File: config.mk
export PLATFORM = asap7
export DESIGN_NAME = mem_port_arbiter
export DESIGN_NICKNAME = d
export VERILOG_FILES = /design/src/rtl/arb_pkg.sv /design/src/rtl/arb_starve_cnt.sv /design/src/rtl/mem_port_arbiter.sv
export SDC_FILE = /design/constraint.sdc
export NUM_CORES = 1
export LEC_CHECK = 0
export BUFFER_PORTS_ARGS = -buffer_cell BUFx2_ASAP7_75t_R
export CORE_ASPECT_RATIO = 1.5
export CORE_UTILIZATION = 30
export CORNER = BC
export DETAILED_ROUTE_END_ITERATION = 8
export PLACE_DENSITY_LB_ADDON = 0.15
export SLEW_MARGIN = 10
export SYNTH_ARGS = -nofsm -noshare
export SYNTH_HDL_FRONTEND = slang
export SYNTH_SLANG_ARGS = --single-unit
File: constraint.sdc
# times in ps, capacitances in fF
create_clock -name clk -period 480 [get_ports clk]
set_input_delay 144 -clock clk [delete_from_list [all_inputs] [get_ports clk]]
set_output_delay 144 -clock clk [all_outputs]
set_load 1 [all_outputs]
File: src/rtl/arb_pkg.sv
// Shared types and defaults for the unified memory port arbiter.
package arb_pkg;

  localparam int unsigned XLEN_DEF = 32;
  localparam int unsigned STRB_W   = 4;

  typedef enum logic {
    IDLE,
    WAIT_RESP
  } arb_state_e;

  typedef enum logic {
    OWN_IF,
    OWN_D
  } arb_owner_e;

endpackage

File: src/rtl/arb_starve_cnt.sv
// Saturating count of data grants taken while fetch waits; raises force_fetch at the limit.
module arb_starve_cnt #(
  parameter int unsigned LIMIT = 4
) (
  input  logic clk,
  input  logic rst_n,
  input  logic if_req,
  input  logic fetch_cand,
  input  logic if_gnt,
  input  logic d_gnt,
  output logic force_fetch
);

  localparam int unsigned CW = $clog2(LIMIT + 1);

  logic [CW-1:0] cnt_q;

  // Only a data grant that actually overtakes a live fetch request counts.
  always_ff @(posedge clk or negedge rst_n) begin
    if (!rst_n) begin
      cnt_q <= '0;
    end else if (!if_req || if_gnt) begin
      cnt_q <= '0;
    end else if (d_gnt && fetch_cand && (cnt_q != CW'(LIMIT))) begin
      cnt_q <= cnt_q + CW'(1);
    end
  end

  assign force_fetch = (cnt_q == CW'(LIMIT));

endmodule

File: src/rtl/mem_port_arbiter.sv
// Shares one memory port between fetch and load/store with a single outstanding read.
// Optional fetch starvation guard enabled by defining ARB_STARVE_GUARD_EN.
module mem_port_arbiter
  import arb_pkg::*;
#(
  parameter int unsigned XLEN         = XLEN_DEF,
  parameter int unsigned STARVE_LIMIT = 4
) (
  input  logic              clk,
  input  logic              rst_n,
  input  logic              if_req,
  input  logic [XLEN-1:0]   if_addr,
  output logic              if_gnt,
  output logic              if_rvalid,
  output logic [XLEN-1:0]   if_rdata,
  input  logic              d_req,
  input  logic              d_we,
  input  logic [XLEN-1:0]   d_addr,
  input  logic [XLEN-1:0]   d_wdata,
  input  logic [STRB_W-1:0] d_wstrb,
  output logic              d_gnt,
  output logic              d_rvalid,
  output logic [XLEN-1:0]   d_rdata,
  input  logic              flush,
  output logic              mem_req,
  output logic              mem_we,
  output logic [XLEN-1:0]   mem_addr,
  output logic [XLEN-1:0]   mem_wdata,
  output logic [STRB_W-1:0] mem_wstrb,
  input  logic              mem_ready,
  input  logic              mem_rvalid,
  input  logic [XLEN-1:0]   mem_rdata
);

  arb_state_e state_q, state_d;
  arb_owner_e owner_q, owner_d;
  logic       drop_q, drop_d;
  logic       fetch_cand;
  logic       sel_if;
  logic       accept;
  logic       force_fetch;

  assign fetch_cand = if_req & ~flush;

`ifdef ARB_STARVE_GUARD_EN
  arb_starve_cnt #(
    .LIMIT(STARVE_LIMIT)
  ) u_starve_cnt (
    .clk        (clk),
    .rst_n      (rst_n),
    .if_req     (if_req),
    .fetch_cand (fetch_cand),
    .if_gnt     (if_gnt),
    .d_gnt      (d_gnt),
    .force_fetch(force_fetch)
  );
`else
  logic unused_starve_limit;
  assign unused_starve_limit = ^STARVE_LIMIT;
  assign force_fetch = 1'b0;
`endif

  always_ff @(posedge clk or negedge rst_n) begin
    if (!rst_n) begin
      state_q <= IDLE;
      owner_q <= OWN_IF;
      drop_q  <= 1'b0;
    end else begin
      state_q <= state_d;
      owner_q <= owner_d;
      drop_q  <= drop_d;
    end
  end

  // Outputs are held at zero while reset is asserted, independent of request inputs.
  always_comb begin
    state_d   = state_q;
    owner_d   = owner_q;
    drop_d    = drop_q;
    sel_if    = 1'b0;
    accept    = 1'b0;
    if_gnt    = 1'b0;
    d_gnt     = 1'b0;
    if_rvalid = 1'b0;
    d_rvalid  = 1'b0;
    if_rdata  = '0;
    d_rdata   = '0;
    mem_req   = 1'b0;
    mem_we    = 1'b0;
    mem_addr  = '0;
    mem_wdata = '0;
    mem_wstrb = '0;
    if (rst_n) begin
      case (state_q)
        IDLE: begin
          sel_if  = fetch_cand & (~d_req | force_fetch);
          mem_req = fetch_cand | d_req;
          accept  = mem_req & mem_ready;
          if (sel_if) begin
            mem_addr = if_addr;
          end else if (d_req) begin
            mem_we    = d_we;
            mem_addr  = d_addr;
            mem_wdata = d_wdata;
            mem_wstrb = d_wstrb;
          end
          if_gnt = sel_if & accept;
          d_gnt  = ~sel_if & accept;
          // Stores retire on acceptance; only reads wait for a response.
          if (accept && (sel_if || !d_we)) begin
            state_d = WAIT_RESP;
            owner_d = sel_if ? OWN_IF : OWN_D;
            drop_d  = 1'b0;
          end
        end
        WAIT_RESP: begin
          if ((owner_q == OWN_IF) && flush) begin
            drop_d = 1'b1;
          end
          if (mem_rvalid) begin
            if (owner_q == OWN_D) begin
              d_rvalid = 1'b1;
              d_rdata  = mem_rdata;
            end else if (!drop_d) begin
              if_rvalid = 1'b1;
              if_rdata  = mem_rdata;
            end
            drop_d  = 1'b0;
            state_d = IDLE;
          end
        end
        default: state_d = IDLE;
      endcase
    end
  end

endmodule

Word level (Yosys, flattened, before mapping)
Cells that the tools add are included.
{"block": "word_totals", "elab_cells": 71, "register_bits": 3, "inputBits": 140, "output_inout_bits": 138}
{"block": "op_classes", "eq_ne": 1, "muxes": 50, "n_reduce_logical": 6, "n_bitwise": 11}
{"operator": "$mux 32", "count": 17}
{"operator": "$mux 1", "count": 27}
{"operator": "$mux 4", "count": 4}
{"operator": "$and 1x1->1", "count": 5}
{"operator": "$not 1->1", "count": 5}
{"operator": "$pmux 1 s2", "count": 2}
{"operator": "$reduce_and 3->1", "count": 1}
{"operator": "$logic_and 1x1->1", "count": 2}
{"operator": "$ne 2x2->1 const B", "count": 1}
{"operator": "$reduce_and 2->1", "count": 1}
{"operator": "$logic_not 1->1", "count": 1}
{"operator": "$logic_or 1x1->1", "count": 1}
{"operator": "$or 1x1->1", "count": 1}

Depth between registers and ports, before layout
Gate-level depths: netlist of the first run.
{"block": "logic_depth", "word_depth": 10, "ltp_mapped": 5, "depth_no_buf": 4}

Worst setup path after synthesis of the first run
No wires, ideal clock.
{"block": "synth_path", "path_kind": "input to output", "startpoint": "input port rst_n", "endpoint": "output port if_rdata[10]", "setup_slack_ps": 100.1, "cell_stages": 4, "path_buffers": 1, "required_time_ps": 336.0, "t_arrival_ps": 235.9, "path_cell_list": "AND3x4 AND4x2 BUFx3 AND2x2"}
{"block": "synth_between", "elab_chain_cells": 1}
{"item": "start, declared", "line_no": "mem_port_arbiter.sv:10", "source": "input logic rst_n,"}
{"item": "$mux 32", "line_no": "mem_port_arbiter.sv:93", "source": "if (rst_n) begin"}
{"item": "end, declared", "line_no": "mem_port_arbiter.sv:15", "source": "output logic [XLEN-1:0] if_rdata,"}
Every way passes these cells.

Worst setup path after layout of the first run
{"block": "layout_path", "startpoint": "input port rst_n", "endpoint": "output port if_rdata[27]"}
The elaborated chain is that of the path after synthesis.

==> implementation parameters, run 1 <==
Parameter                              Value

Logic synthesis
  Warnings from Yosys    1
  Async SR Flop Fraction    100%
  Number of unique standard cell types used by synthesis    20
  Leading cell types by count after synthesis    AND2x2_ASAP7_75t_R, AND3x1_ASAP7_75t_R, AO32x1_ASAP7_75t_R
  Post-synthesis sequential area ratio    6.34%
  Top flip-flop cell by instance count after synthesis    DFFASRHQNx1_ASAP7_75t_R
  Top cells by area, synth    AND2x2_ASAP7_75t_R, AO32x1_ASAP7_75t_R, AND3x1_ASAP7_75t_R
  Post-synthesis area per instance    0.0964 µm²
  Share of the synthesized area in the top cell type    35.6%
  Dominant cell by count in the synthesized netlist    AND2x2_ASAP7_75t_R
  Synthesized cell area    17.9 µm²
  Dominant cell type by area after synthesis    AND2x2_ASAP7_75t_R
  Post-synthesis cell count    186
  Number of register bits inferred by synthesis    3

Pwr
  Sequential power share    12.6%
  Cell-internal power    0.0755 mW
  Switching pwr    0.0493 mW
  Total power after layout    0.125 mW
  Net Sw Frac    39.5%
  Static Leak    26.8 nW
  Power per cell area    3190 nW/µm²
  Clock network fraction of design power    12.8%
  Peak ir drop on the vdd network    886 µV
  Gate power share    74.6%

Detailed routing
  Sum of M3 wire segment lengths after detailed routing    379 µm
  DRC violations left    0
  Average wire length per cell after detail routing    1.83 µm
  Detail Route M4 WL    197 µm
  Routed via count divided by cell count    5.93
  M2 wire length    255 µm
  Detailed-routing iteration count for the pre-antenna-repair pass    4
  First DRT Iteration DRCs    60
  Wirelength, routed    950 µm
  Residual antenna-violating net count after detailed routing    0
  Number of vias in the routed layout    3070

Layout
  Signed area change from the synthesized netlist to the final layout    118%
  Final Cell Area    39.2 µm²
  Nets    591
  Number of inserted diodes    0
  Proportion of layout cells with a drive suffix above 1    80.9%
  Fill cell total of the finished layout    351

Clock network
  Number of buffers inserted for hold repair after clock tree synthesis    0
  Latest clock arrival within the worst-skew pair    25 ps
  Total clock buffers created by CTS    3
  Maximum clock path buffer count    2
  Number of levels the H-tree was split into    1
  CTS tree    done
  Clk sinks    3
  Clock root buffer    BUFx2_ASAP7_75t_R
  Post-CTS Setup Bufs    0
  CTS resizes    0
  Clock transition at the register clock pins on the worst setup and hold paths after CTS    8 ps

Critical path
  Worst Setup End Kind    output port
  CP Data Required Time    336 ps
  Beginning of the worst register-to-register path    owner_q$_DFFE_PN0P_
  Launching element type of the critical path    primary input
  WS Path Type    in -> out
  Worst R2R Setup Slack    292 ps
  Worst Reg-to-Reg Cells    4
  Signal arrival time at the worst endpoint    292 ps
  Largest fanout on the critical path    33
  Critical register-to-register path endpoint    drop_q$_DFFE_PN0P_

Placement
  Post-detail-place hpwl    837 µm
  GP Congestion    0.581
  Placed cell areas    38.9 µm²
  I/O Buffers    277

Flow run
  Number of max-capacitance violations reported    0

Hold path
  Hold Path Sink    owner_q$_DFFE_PN0P_
  Worst Min Path Start    owner_q$_DFFE_PN0P_
  Hold Crit Class    reg -> reg
  Number of stages on the worst hold path    2

STA
  Number of pins with negative max-slew slack in the final report    0
  Number of hold violations in the final report    0
  Time the final worst path needs with I/O delays and setup    436 ps
  Fraction of the cycle the final worst path needs    90.9%
  Setup clock skew after layout    1.03 ps
  Normalized max-slew margin    49.1%
  Achievable clock frequency    2290 MHz
  Tightest Pin Transition    163 ps
  Number of setup violations in the final report    0
  Setup repair after global routing missed its margin    no
  Final total negative setup slack    0 ps

Die
  Area of the core    57.5 µm²
  Overall die width    8.31 µm
  Die outline height    11.5 µm
  Die Footprint    95.3 µm²
  Ports    278
  Site Rows    34
  Effective utilization at floorplan    31.2%

Global routing
  Remaining global-route overflow    0
  First-pass GRT wire length    1420 µm
  Aggregate global-route resource usage    11.5%
  Pin count of the biggest net entering global routing    71
  Number of global-route vias before repair    3007

Status
  Run status    completed
==> cell usage in the layout (no fill, tap or decap), types with 2 or more instances in the layout <==
cell type / instances
OA21x2_ASAP7_75t_R: 2
AO32x1_ASAP7_75t_R: 32
AO21x1_ASAP7_75t_R: 3
INVx1_ASAP7_75t_R: 4
BUFx2_ASAP7_75t_R: 281
DFFASRHQNx1_ASAP7_75t_R: 3
BUFx6f_ASAP7_75t_R: 2
TIEHIx1_ASAP7_75t_R: 3
AND2x2_ASAP7_75t_R: 73
AOI21x1_ASAP7_75t_R: 2
AND3x1_ASAP7_75t_R: 36
==> flip-flops by register name, summed over array words and instances (netlist names) <==
register  cells
drop_q        1
owner_q       1
state_q       1
==> power groups by stage <==
stage / clock network (mW) / logic (mW) / registers, mW
after floorplan: 0 / 0.0492 / 0.0155
after global placement: 0 / 0.0928 / 0.0158
after detailed placement: 0 / 0.0934 / 0.0159
after CTS: 0.0161 / 0.0936 / 0.0158
after global routing: 0.0165 / 0.0975 / 0.0161
final: 0.0159 / 0.0931 / 0.0158
==> cells by family after synthesis <==
logic type	synth area share, %
and+or+nand+nor	56.4
AOI/OAI and AO/OA	26.2
DFF	6.34
other	0.244
buffers and inverters	10.8
==> worst max-delay path, cell delays in order <==
cell and delay, ps:
BUFx2_ASAP7_75t_R 21, AND3x4_ASAP7_75t_R 23, AND4x2_ASAP7_75t_R 56, AND2x2_ASAP7_75t_R 26, BUFx2_ASAP7_75t_R 14
==> through the flow <==
step,hold WS [ps],setup slack (ps),std cells,util (%)
global route,56.1,38.6,518,68.1
global placement,53.0,48.9,514,67.6
CTS,53.6,45.1,518,68.1
finish,53.1,43.5,518,68.1
floorplan,50.4,100,188,-
detailed placement,53.4,45.3,514,67.6
==> worst max path at each step <==
| stage | from | endpoint | slack, ps | cells past startpoint |
|---|---|---|---|---|
| after detailed placement | rst_n | if_rdata[27] | 45 | 5 |
| after floorplan | rst_n | if_rdata[10] | 100 | 4 |
| final | rst_n | if_rdata[27] | 44 | 5 |
| after global routing | rst_n | if_rdata[27] | 39 | 5 |
| after global placement | rst_n | if_rdata[24] | 49 | 5 |
| after CTS | rst_n | if_rdata[27] | 45 | 5 |
==> final cells by class <==
cell class	instances	area (µm²)	share of cell area, %
tap	68	1.98	5.06
multi-input combinational	155	14.8	37.8
timing repair buffer	280	20.6	52.5
sequential	3	1.14	2.90
clock buffer	4	0.292	0.745
tie	3	0.131	0.335
inverter	5	0.233	0.596
==> layer usage <==
layer | GRT usage, % | vias up | part of all wire, %
M7 | 0 | - | 0
M6 | 0 | 0 | 0
M5 | 8.05 | 0 | 12
M4 | 9.12 | 154 | 21
M3 | 20.7 | 374 | 40
M2 | 19.7 | 1342 | 27
M1 | - | 1200 | -
Note: power is estimated with default switching activity, not from simulation.
==> run 2, diff against run 1 <==
ABC_AREA = 1   (was unset)
CORE_UTILIZATION = 36   (was 30)
TNS_END_PERCENT = 50   (was unset)
==> implementation parameters, run 2 <==
Parameter                              Value

Detailed routing
  First DRT Iteration DRCs    44 (was 60)
  Residual antenna-violating net count after detailed routing    0 (unchanged)
  Number of vias in the routed layout    3207 (was 3070)
  M2 wire length    282 µm (was 255 µm)
  Detail Route M4 WL    206 µm (was 197 µm)
  Detailed-routing iteration count for the pre-antenna-repair pass    4 (unchanged)
  Routed via count divided by cell count    5.07 (was 5.93)
  Average wire length per cell after detail routing    1.58 µm (was 1.83 µm)
  Sum of M3 wire segment lengths after detailed routing    404 µm (was 379 µm)
  DRC violations left    0 (unchanged)
  Wirelength, routed    1000 µm (was 950 µm)

Status
  Run status    completed (unchanged)

Layout
  Area of the multi-input gates    18.4 µm² (was 14.8 µm²)
  Signed area change from the synthesized netlist to the final layout    89.4% (was 118%)
  Proportion of layout cells with a drive suffix above 1    60.1% (was 80.9%)
  Commonest non-fill, non-tap cell in the layout    BUFx2_ASAP7_75t_R (unchanged)
  Area taken by flip-flops and latches    1.14 µm² (unchanged)
  Highest-count cells in the layout ignoring fill and taps    BUFx2_ASAP7_75t_R, INVx1_ASAP7_75t_R, NOR2x1_ASAP7_75t_R, AND2x2_ASAP7_75t_R, NAND2x1_ASAP7_75t_R (was BUFx2_ASAP7_75t_R, AND2x2_ASAP7_75t_R, AND3x1_ASAP7_75t_R, AO32x1_ASAP7_75t_R, INVx1_ASAP7_75t_R)
  Nets    700 (was 591)
  Number of inserted diodes    0 (unchanged)
  Fill cell total of the finished layout    371 (was 351)
  Largest registers    drop_q (1), owner_q (1), state_q (1) (unchanged)
  Post-layout utilization of the core    69.4% (was 68.1%)

Pwr
  Net Sw Frac    44.6% (was 39.5%)
  Power per cell area    2860 nW/µm² (was 3190 nW/µm²)
  Cell-internal power    0.0734 mW (was 0.0755 mW)
  Gate power share    78.3% (was 74.6%)
  Static Leak    28.8 nW (was 26.8 nW)
  Clock network fraction of design power    11.9% (was 12.8%)
  Total power after layout    0.133 mW (was 0.125 mW)
  Switching pwr    0.0592 mW (was 0.0493 mW)
  Sequential power share    9.8% (was 12.6%)
  Peak ir drop on the vdd network    926 µV (was 886 µV)

Hold path
  Hold Crit Class    reg -> reg (unchanged)
  Number of stages on the worst hold path    1 (was 2)

Logic synthesis
  Synthesized cell area    24.5 µm² (was 17.9 µm²)
  Post-synthesis area per instance    0.0857 µm² (was 0.0964 µm²)
  Post-synthesis cell count    286 (was 186)
  Dominant cell type by area after synthesis    NOR2x1_ASAP7_75t_R (was AND2x2_ASAP7_75t_R)
  Dominant cell by count in the synthesized netlist    INVx1_ASAP7_75t_R (was AND2x2_ASAP7_75t_R)
  Top cells by area, synth    NOR2x1_ASAP7_75t_R, OAI21x1_ASAP7_75t_R, AND2x2_ASAP7_75t_R (was AND2x2_ASAP7_75t_R, AO32x1_ASAP7_75t_R, AND3x1_ASAP7_75t_R)
  Warnings from Yosys    1 (unchanged)
  Async SR Flop Fraction    100% (unchanged)
  Post-synthesis sequential area ratio    4.64% (was 6.34%)
  Leading cell types by count after synthesis    INVx1_ASAP7_75t_R, NOR2x1_ASAP7_75t_R, AND2x2_ASAP7_75t_R (was AND2x2_ASAP7_75t_R, AND3x1_ASAP7_75t_R, AO32x1_ASAP7_75t_R)
  Number of unique standard cell types used by synthesis    20 (unchanged)
  Top flip-flop cell by instance count after synthesis    DFFASRHQNx1_ASAP7_75t_R (unchanged)
  Share of the synthesized area in the top cell type    23.2% (was 35.6%)
  Number of register bits inferred by synthesis    3 (unchanged)

Die
  Ports    278 (unchanged)
  Site Rows    37 (was 34)
  Overall die width    8.74 µm (was 8.31 µm)
  Effective utilization at floorplan    36.7% (was 31.2%)
  Die Footprint    106 µm² (was 95.3 µm²)
  Area of the core    66.9 µm² (was 57.5 µm²)
  Die outline height    12.1 µm (was 11.5 µm)

Clock network
  Clock transition at the register clock pins on the worst setup and hold paths after CTS    7 ps (was 8 ps)
  CTS tree    done (unchanged)
  Total clock buffers created by CTS    3 (unchanged)
  CTS resizes    0 (unchanged)
  Latest clock arrival within the worst-skew pair    25 ps (about the same)
  Number of buffers inserted for hold repair after clock tree synthesis    0 (unchanged)
  Number of levels the H-tree was split into    1 (unchanged)
  Maximum clock path buffer count    2 (unchanged)
  Clk sinks    3 (unchanged)
  Post-CTS Setup Bufs    0 (unchanged)
  Clock root buffer    BUFx2_ASAP7_75t_R (unchanged)

STA
  Fraction of the cycle the final worst path needs    90.3% (was 90.9%)
  Post-route setup slack    46.7 ps (was 43.5 ps)
  Number of pins with negative max-slew slack in the final report    0 (unchanged)
  Normalized max-slew margin    81.5% (was 49.1%)
  Number of hold violations in the final report    0 (unchanged)
  Number of setup violations in the final report    0 (unchanged)
  Final total negative setup slack    0 ps (unchanged)
  Worst hold margin    48.2 ps (was 53.1 ps)
  Tightest Pin Transition    59.1 ps (was 163 ps)
  Setup clock skew after layout    0.589 ps (was 1.03 ps)
  Time the final worst path needs with I/O delays and setup    433 ps (was 436 ps)
  Setup repair after global routing missed its margin    no (unchanged)
  Achievable clock frequency    2310 MHz (was 2290 MHz)

Critical path
  Worst Reg-to-Reg Cells    5 (was 4)
  Launching element type of the critical path    primary input (unchanged)
  Largest fanout on the critical path    13 (was 33)
  CP Data Required Time    336 ps (about the same)
  Worst Setup End Kind    output port (unchanged)
  Signal arrival time at the worst endpoint    289 ps (was 292 ps)
  WS Path Type    in -> out (unchanged)

Global routing
  Aggregate global-route resource usage    11.0% (was 11.5%)
  Pin count of the biggest net entering global routing    41 (was 71)
  Number of global-route vias before repair    3211 (was 3007)
  Remaining global-route overflow    0 (unchanged)
  First-pass GRT wire length    1520 µm (was 1420 µm)

Flow run
  Number of max-capacitance violations reported    0 (unchanged)

Placement
  Post-detail-place hpwl    943 µm (was 837 µm)
  Pre-CTS WS    48.0 ps (was 45.3 ps)
  GP Congestion    0.628 (was 0.581)
  I/O Buffers    277 (unchanged)
## run 2: cell types whose count changed after synthesis, moves of 32 or more
cell / previous run / this run
AO32x1_ASAP7_75t_R: 32 / 0
AND3x1_ASAP7_75t_R: 36 / 1
OAI21x1_ASAP7_75t_R: 1 / 35
INVx1_ASAP7_75t_R: 4 / 75
NAND2x1_ASAP7_75t_R: 0 / 38
AND2x2_ASAP7_75t_R: 73 / 39
NOR2x1_ASAP7_75t_R: 1 / 65
## run 2: metrics by stage
| step | area [µm²] | cells |
|---|---|---|
| floorplan | 24.6 | 288 |
| global placement | 46.1 | 629 |
| detailed placement | 46.1 | 629 |
| CTS | 46.4 | 633 |
| global route | 46.4 | 633 |
| finish | 46.4 | 633 |
## run 2: per-layer routing
layer  track usage, %  share of wire (%)  vias to the layer above
M5               6.82                 11                        0
M2               18.1                 28                     1401
M6                  0                  0                        0
M7                  0                  0                        -
M4               10.5                 21                      129
M3               19.8                 40                      327
M1                  -                  -                     1350
## run 2: final cells by class
cell class / instances / area share [%]
timing repair buffer: 283 / 45.2
multi-input combinational: 190 / 39.6
sequential: 3 / 2.45
inverter: 76 / 7.19
tie: 3 / 0.283
clock buffer: 4 / 0.628
tap: 74 / 4.65
## run 2: logic make-up (layout without fill, tap and decap cells)
logic type / Yosys count / after routing / share of synthesized area [%]
flip-flops: 3 / 3 / 4.64
other: 1 / 3 / 0.178
buffers and inverters: 92 / 363 / 20.5
AND/OR/NAND/NOR: 151 / 151 / 56.2
AO/OA/AOI/OAI: 39 / 39 / 18.5
## run 2: path summary, 6_finish.rpt
| path | from | endpoint | slack, ps |
|---|---|---|---|
| setup / recovery | rst_n | mem_addr[24] | 47 |
| hold / removal | state_q$_DFFE_PN0P_ | state_q$_DFFE_PN0P_ | 48 |
| setup reg to reg | state_q$_DFFE_PN0P_ | owner_q$_DFFE_PN0P_ | 328 |
| hold reg to reg | state_q$_DFFE_PN0P_ | state_q$_DFFE_PN0P_ | 48 |
| max in group asynchronous | rst_n | owner_q$_DFFE_PN0P_ | 351 |
| min in group asynchronous | rst_n | drop_q$_DFFE_PN0P_ | 118 |
## run 2: power by group through the flow
| stage | Combinational, mW | Clock, mW | Sequential [mW] |
|---|---|---|---|
| floorplan | 0.0560 | 0 | 0.0128 |
| global placement | 0.104 | 0 | 0.0131 |
| detailed placement | 0.104 | 0 | 0.0131 |
| CTS | 0.105 | 0.0159 | 0.0130 |
| global route | 0.109 | 0.0168 | 0.0131 |
| finish | 0.104 | 0.0158 | 0.0130 |
## run 2: critical path: stages
cell and delay (ps):
BUFx2_ASAP7_75t_R 21, NAND2x1_ASAP7_75t_R 22, INVx1_ASAP7_75t_R 18, NAND2x2_ASAP7_75t_R 28
BUFx6f_ASAP7_75t_R 26, OAI21x1_ASAP7_75t_R 9, BUFx2_ASAP7_75t_R 15
==> run 3, diff against run 2 <==
PLACE_DENSITY = 0.9   (was unset)
PLACE_DENSITY_LB_ADDON = unset   (was 0.15)
==> implementation parameters, run 3 (same netlist as run 2, synthesis figures left out) <==
Parameter                              Value

Status
  Run status    completed (unchanged)

STA
  Number of pins with negative max-slew slack in the final report    0 (unchanged)
  Post-route setup slack    47.4 ps (was 46.7 ps)
  Final total negative setup slack    0 ps (unchanged)
  Number of hold violations in the final report    0 (unchanged)
  Normalized max-slew margin    78.0% (was 81.5%)
  Time the final worst path needs with I/O delays and setup    433 ps (about the same)
  Number of setup violations in the final report    0 (unchanged)
  Achievable clock frequency    2310 MHz (about the same)
  Setup repair after global routing missed its margin    no (unchanged)
  Setup clock skew after layout    0.885 ps (was 0.589 ps)
  Fraction of the cycle the final worst path needs    90.1% (was 90.3%)
  Tightest Pin Transition    70.3 ps (was 59.1 ps)

Pwr
  Gate power share    78.8% (was 78.3%)
  Net Sw Frac    44.7% (was 44.6%)
  Peak ir drop on the vdd network    1130 µV (was 926 µV)
  Clock network fraction of design power    11.7% (was 11.9%)
  Switching pwr    0.0605 mW (was 0.0592 mW)
  Static Leak    29.6 nW (was 28.8 nW)
  Cell-internal power    0.0747 mW (was 0.0734 mW)
  Total power after layout    0.135 mW (was 0.133 mW)
  Sequential power share    9.5% (was 9.8%)
  Power per cell area    2880 nW/µm² (was 2860 nW/µm²)

Layout
  Count of placed standard cells in the final layout, fillers left out    638 (was 633)
  Post-layout utilization of the core    70.2% (was 69.4%)
  Nets    705 (was 700)
  Signed area change from the synthesized netlist to the final layout    91.6% (was 89.4%)
  Proportion of layout cells with a drive suffix above 1    60.5% (was 60.1%)
  Highest-count cells in the layout ignoring fill and taps    BUFx2_ASAP7_75t_R, INVx1_ASAP7_75t_R, NOR2x1_ASAP7_75t_R, AND2x2_ASAP7_75t_R, NAND2x1_ASAP7_75t_R (unchanged)
  Commonest non-fill, non-tap cell in the layout    BUFx2_ASAP7_75t_R (unchanged)
  Largest registers    drop_q (1), owner_q (1), state_q (1) (unchanged)
  Number of inserted diodes    0 (unchanged)

Detailed routing
  Routed via count divided by cell count    5.06 (was 5.07)
  Wirelength, routed    1030 µm (was 1000 µm)
  DRC violations left    0 (unchanged)
  Number of vias in the routed layout    3227 (was 3207)
  Detailed-routing iteration count for the pre-antenna-repair pass    4 (unchanged)
  Average wire length per cell after detail routing    1.61 µm (was 1.58 µm)
  Residual antenna-violating net count after detailed routing    0 (unchanged)
  First DRT Iteration DRCs    32 (was 44)

Global routing
  Number of global-route vias before repair    3352 (was 3211)
  Pin count of the biggest net entering global routing    38 (was 41)
  First-pass GRT wire length    1580 µm (was 1520 µm)
  Remaining global-route overflow    0 (unchanged)
  Aggregate global-route resource usage    11.4% (was 11.0%)

Critical path
  Largest fanout on the critical path    14 (was 13)
  Worst Setup End Kind    output port (unchanged)
  Launching element type of the critical path    primary input (unchanged)
  CP Data Required Time    336 ps (about the same)
  WS Path Type    in -> out (unchanged)
  Signal arrival time at the worst endpoint    289 ps (about the same)

Die
  Ports    278 (unchanged)
  Die outline height    12.1 µm (unchanged)
  Site Rows    37 (unchanged)
  Die Footprint    106 µm² (unchanged)
  Area of the core    66.9 µm² (unchanged)
  Effective utilization at floorplan    36.7% (unchanged)
  Overall die width    8.74 µm (unchanged)

Clock network
  Post-CTS Setup Bufs    0 (unchanged)
  Clock root buffer    BUFx2_ASAP7_75t_R (unchanged)
  Clock transition at the register clock pins on the worst setup and hold paths after CTS    7 ps (about the same)
  Number of levels the H-tree was split into    1 (unchanged)
  CTS tree    done (unchanged)
  Clk sinks    3 (unchanged)
  Latest clock arrival within the worst-skew pair    25 ps (about the same)
  Maximum clock path buffer count    2 (unchanged)
  Total clock buffers created by CTS    3 (unchanged)
  Number of buffers inserted for hold repair after clock tree synthesis    0 (unchanged)
  CTS resizes    0 (unchanged)

Placement
  Placed Instances    634 (was 629)
  Post-detail-place hpwl    973 µm (was 943 µm)
  GP Congestion    0.629 (was 0.628)
  I/O Buffers    277 (unchanged)
  Pre-CTS WS    47.9 ps (was 48.0 ps)

Flow run
  Number of max-capacitance violations reported    0 (unchanged)

Hold path
  Hold Crit Class    reg -> reg (unchanged)
==> run 3: cell count changes in the layout (fill, tap and decap cells not counted) <==
cell and change:
BUFx6f_ASAP7_75t_R +2, BUFx3_ASAP7_75t_R +3
==> run 3: routing by layer <==
metal / vias to the layer above / routed length (µm) / track usage, %
M4: 103 / 245 / 12.1
M3: 340 / 418 / 21.6
M1: 1360 / - / -
M2: 1424 / 284 / 18.4
M5: 0 / 81 / 4.69
M6: 0 / 0 / 0
M7: - / 0 / 0
==> run 3: layout make-up <==
cell class	count	area (µm²)
flip-flops and latches	3	1.14
fillers	350	19.9
inverters	76	3.34
clock buffers	4	0.292
repair buffers	288	21.6
multi-input cells	190	18.4
tie cells	3	0.131
well taps	74	2.16
==> run 3: final timing paths <==
kind	slack [ps]	cells after the start	endpoint	startpoint
worst min-delay path	48	1	state_q$_DFFE_PN0P_	state_q$_DFFE_PN0P_
worst max-delay path	47	7	if_rdata[24]	rst_n
worst min register to register	48	1	state_q$_DFFE_PN0P_	state_q$_DFFE_PN0P_
worst max register to register	329	5	owner_q$_DFFE_PN0P_	state_q$_DFFE_PN0P_
max in group asynchronous	351	1	drop_q$_DFFE_PN0P_	rst_n
min in group asynchronous	119	1	state_q$_DFFE_PN0P_	rst_n
==> run 3: critical path, cell delays in order <==
cell and delay (ps):
BUFx2_ASAP7_75t_R 21, NAND2x2_ASAP7_75t_R 18, NOR2x2_ASAP7_75t_R 15, NAND3x2_ASAP7_75t_R 35, BUFx3_ASAP7_75t_R 29, NOR2x1_ASAP7_75t_R 9
BUFx2_ASAP7_75t_R 15
==> run 3: power by group through the flow <==
stage               clock [mW]  sequential, mW  combinational, mW
global route            0.0164          0.0131              0.111
global placement             0          0.0129              0.105
CTS                     0.0158          0.0129              0.107
floorplan                    0          0.0128             0.0560
detailed placement           0          0.0130              0.107
finish                  0.0158          0.0129              0.106
==> run 3: stage by stage <==
| step | instance area [µm²] | hold slack, ps |
|---|---|---|
| after floorplan | 24.6 | 43.9 |
| after global placement | 46.7 | 45.3 |
| after CTS | 47.0 | 48.7 |
| final | 47.0 | 48.1 |
| after global routing | 47.0 | 49.9 |
| after detailed placement | 46.7 | 47.3 |
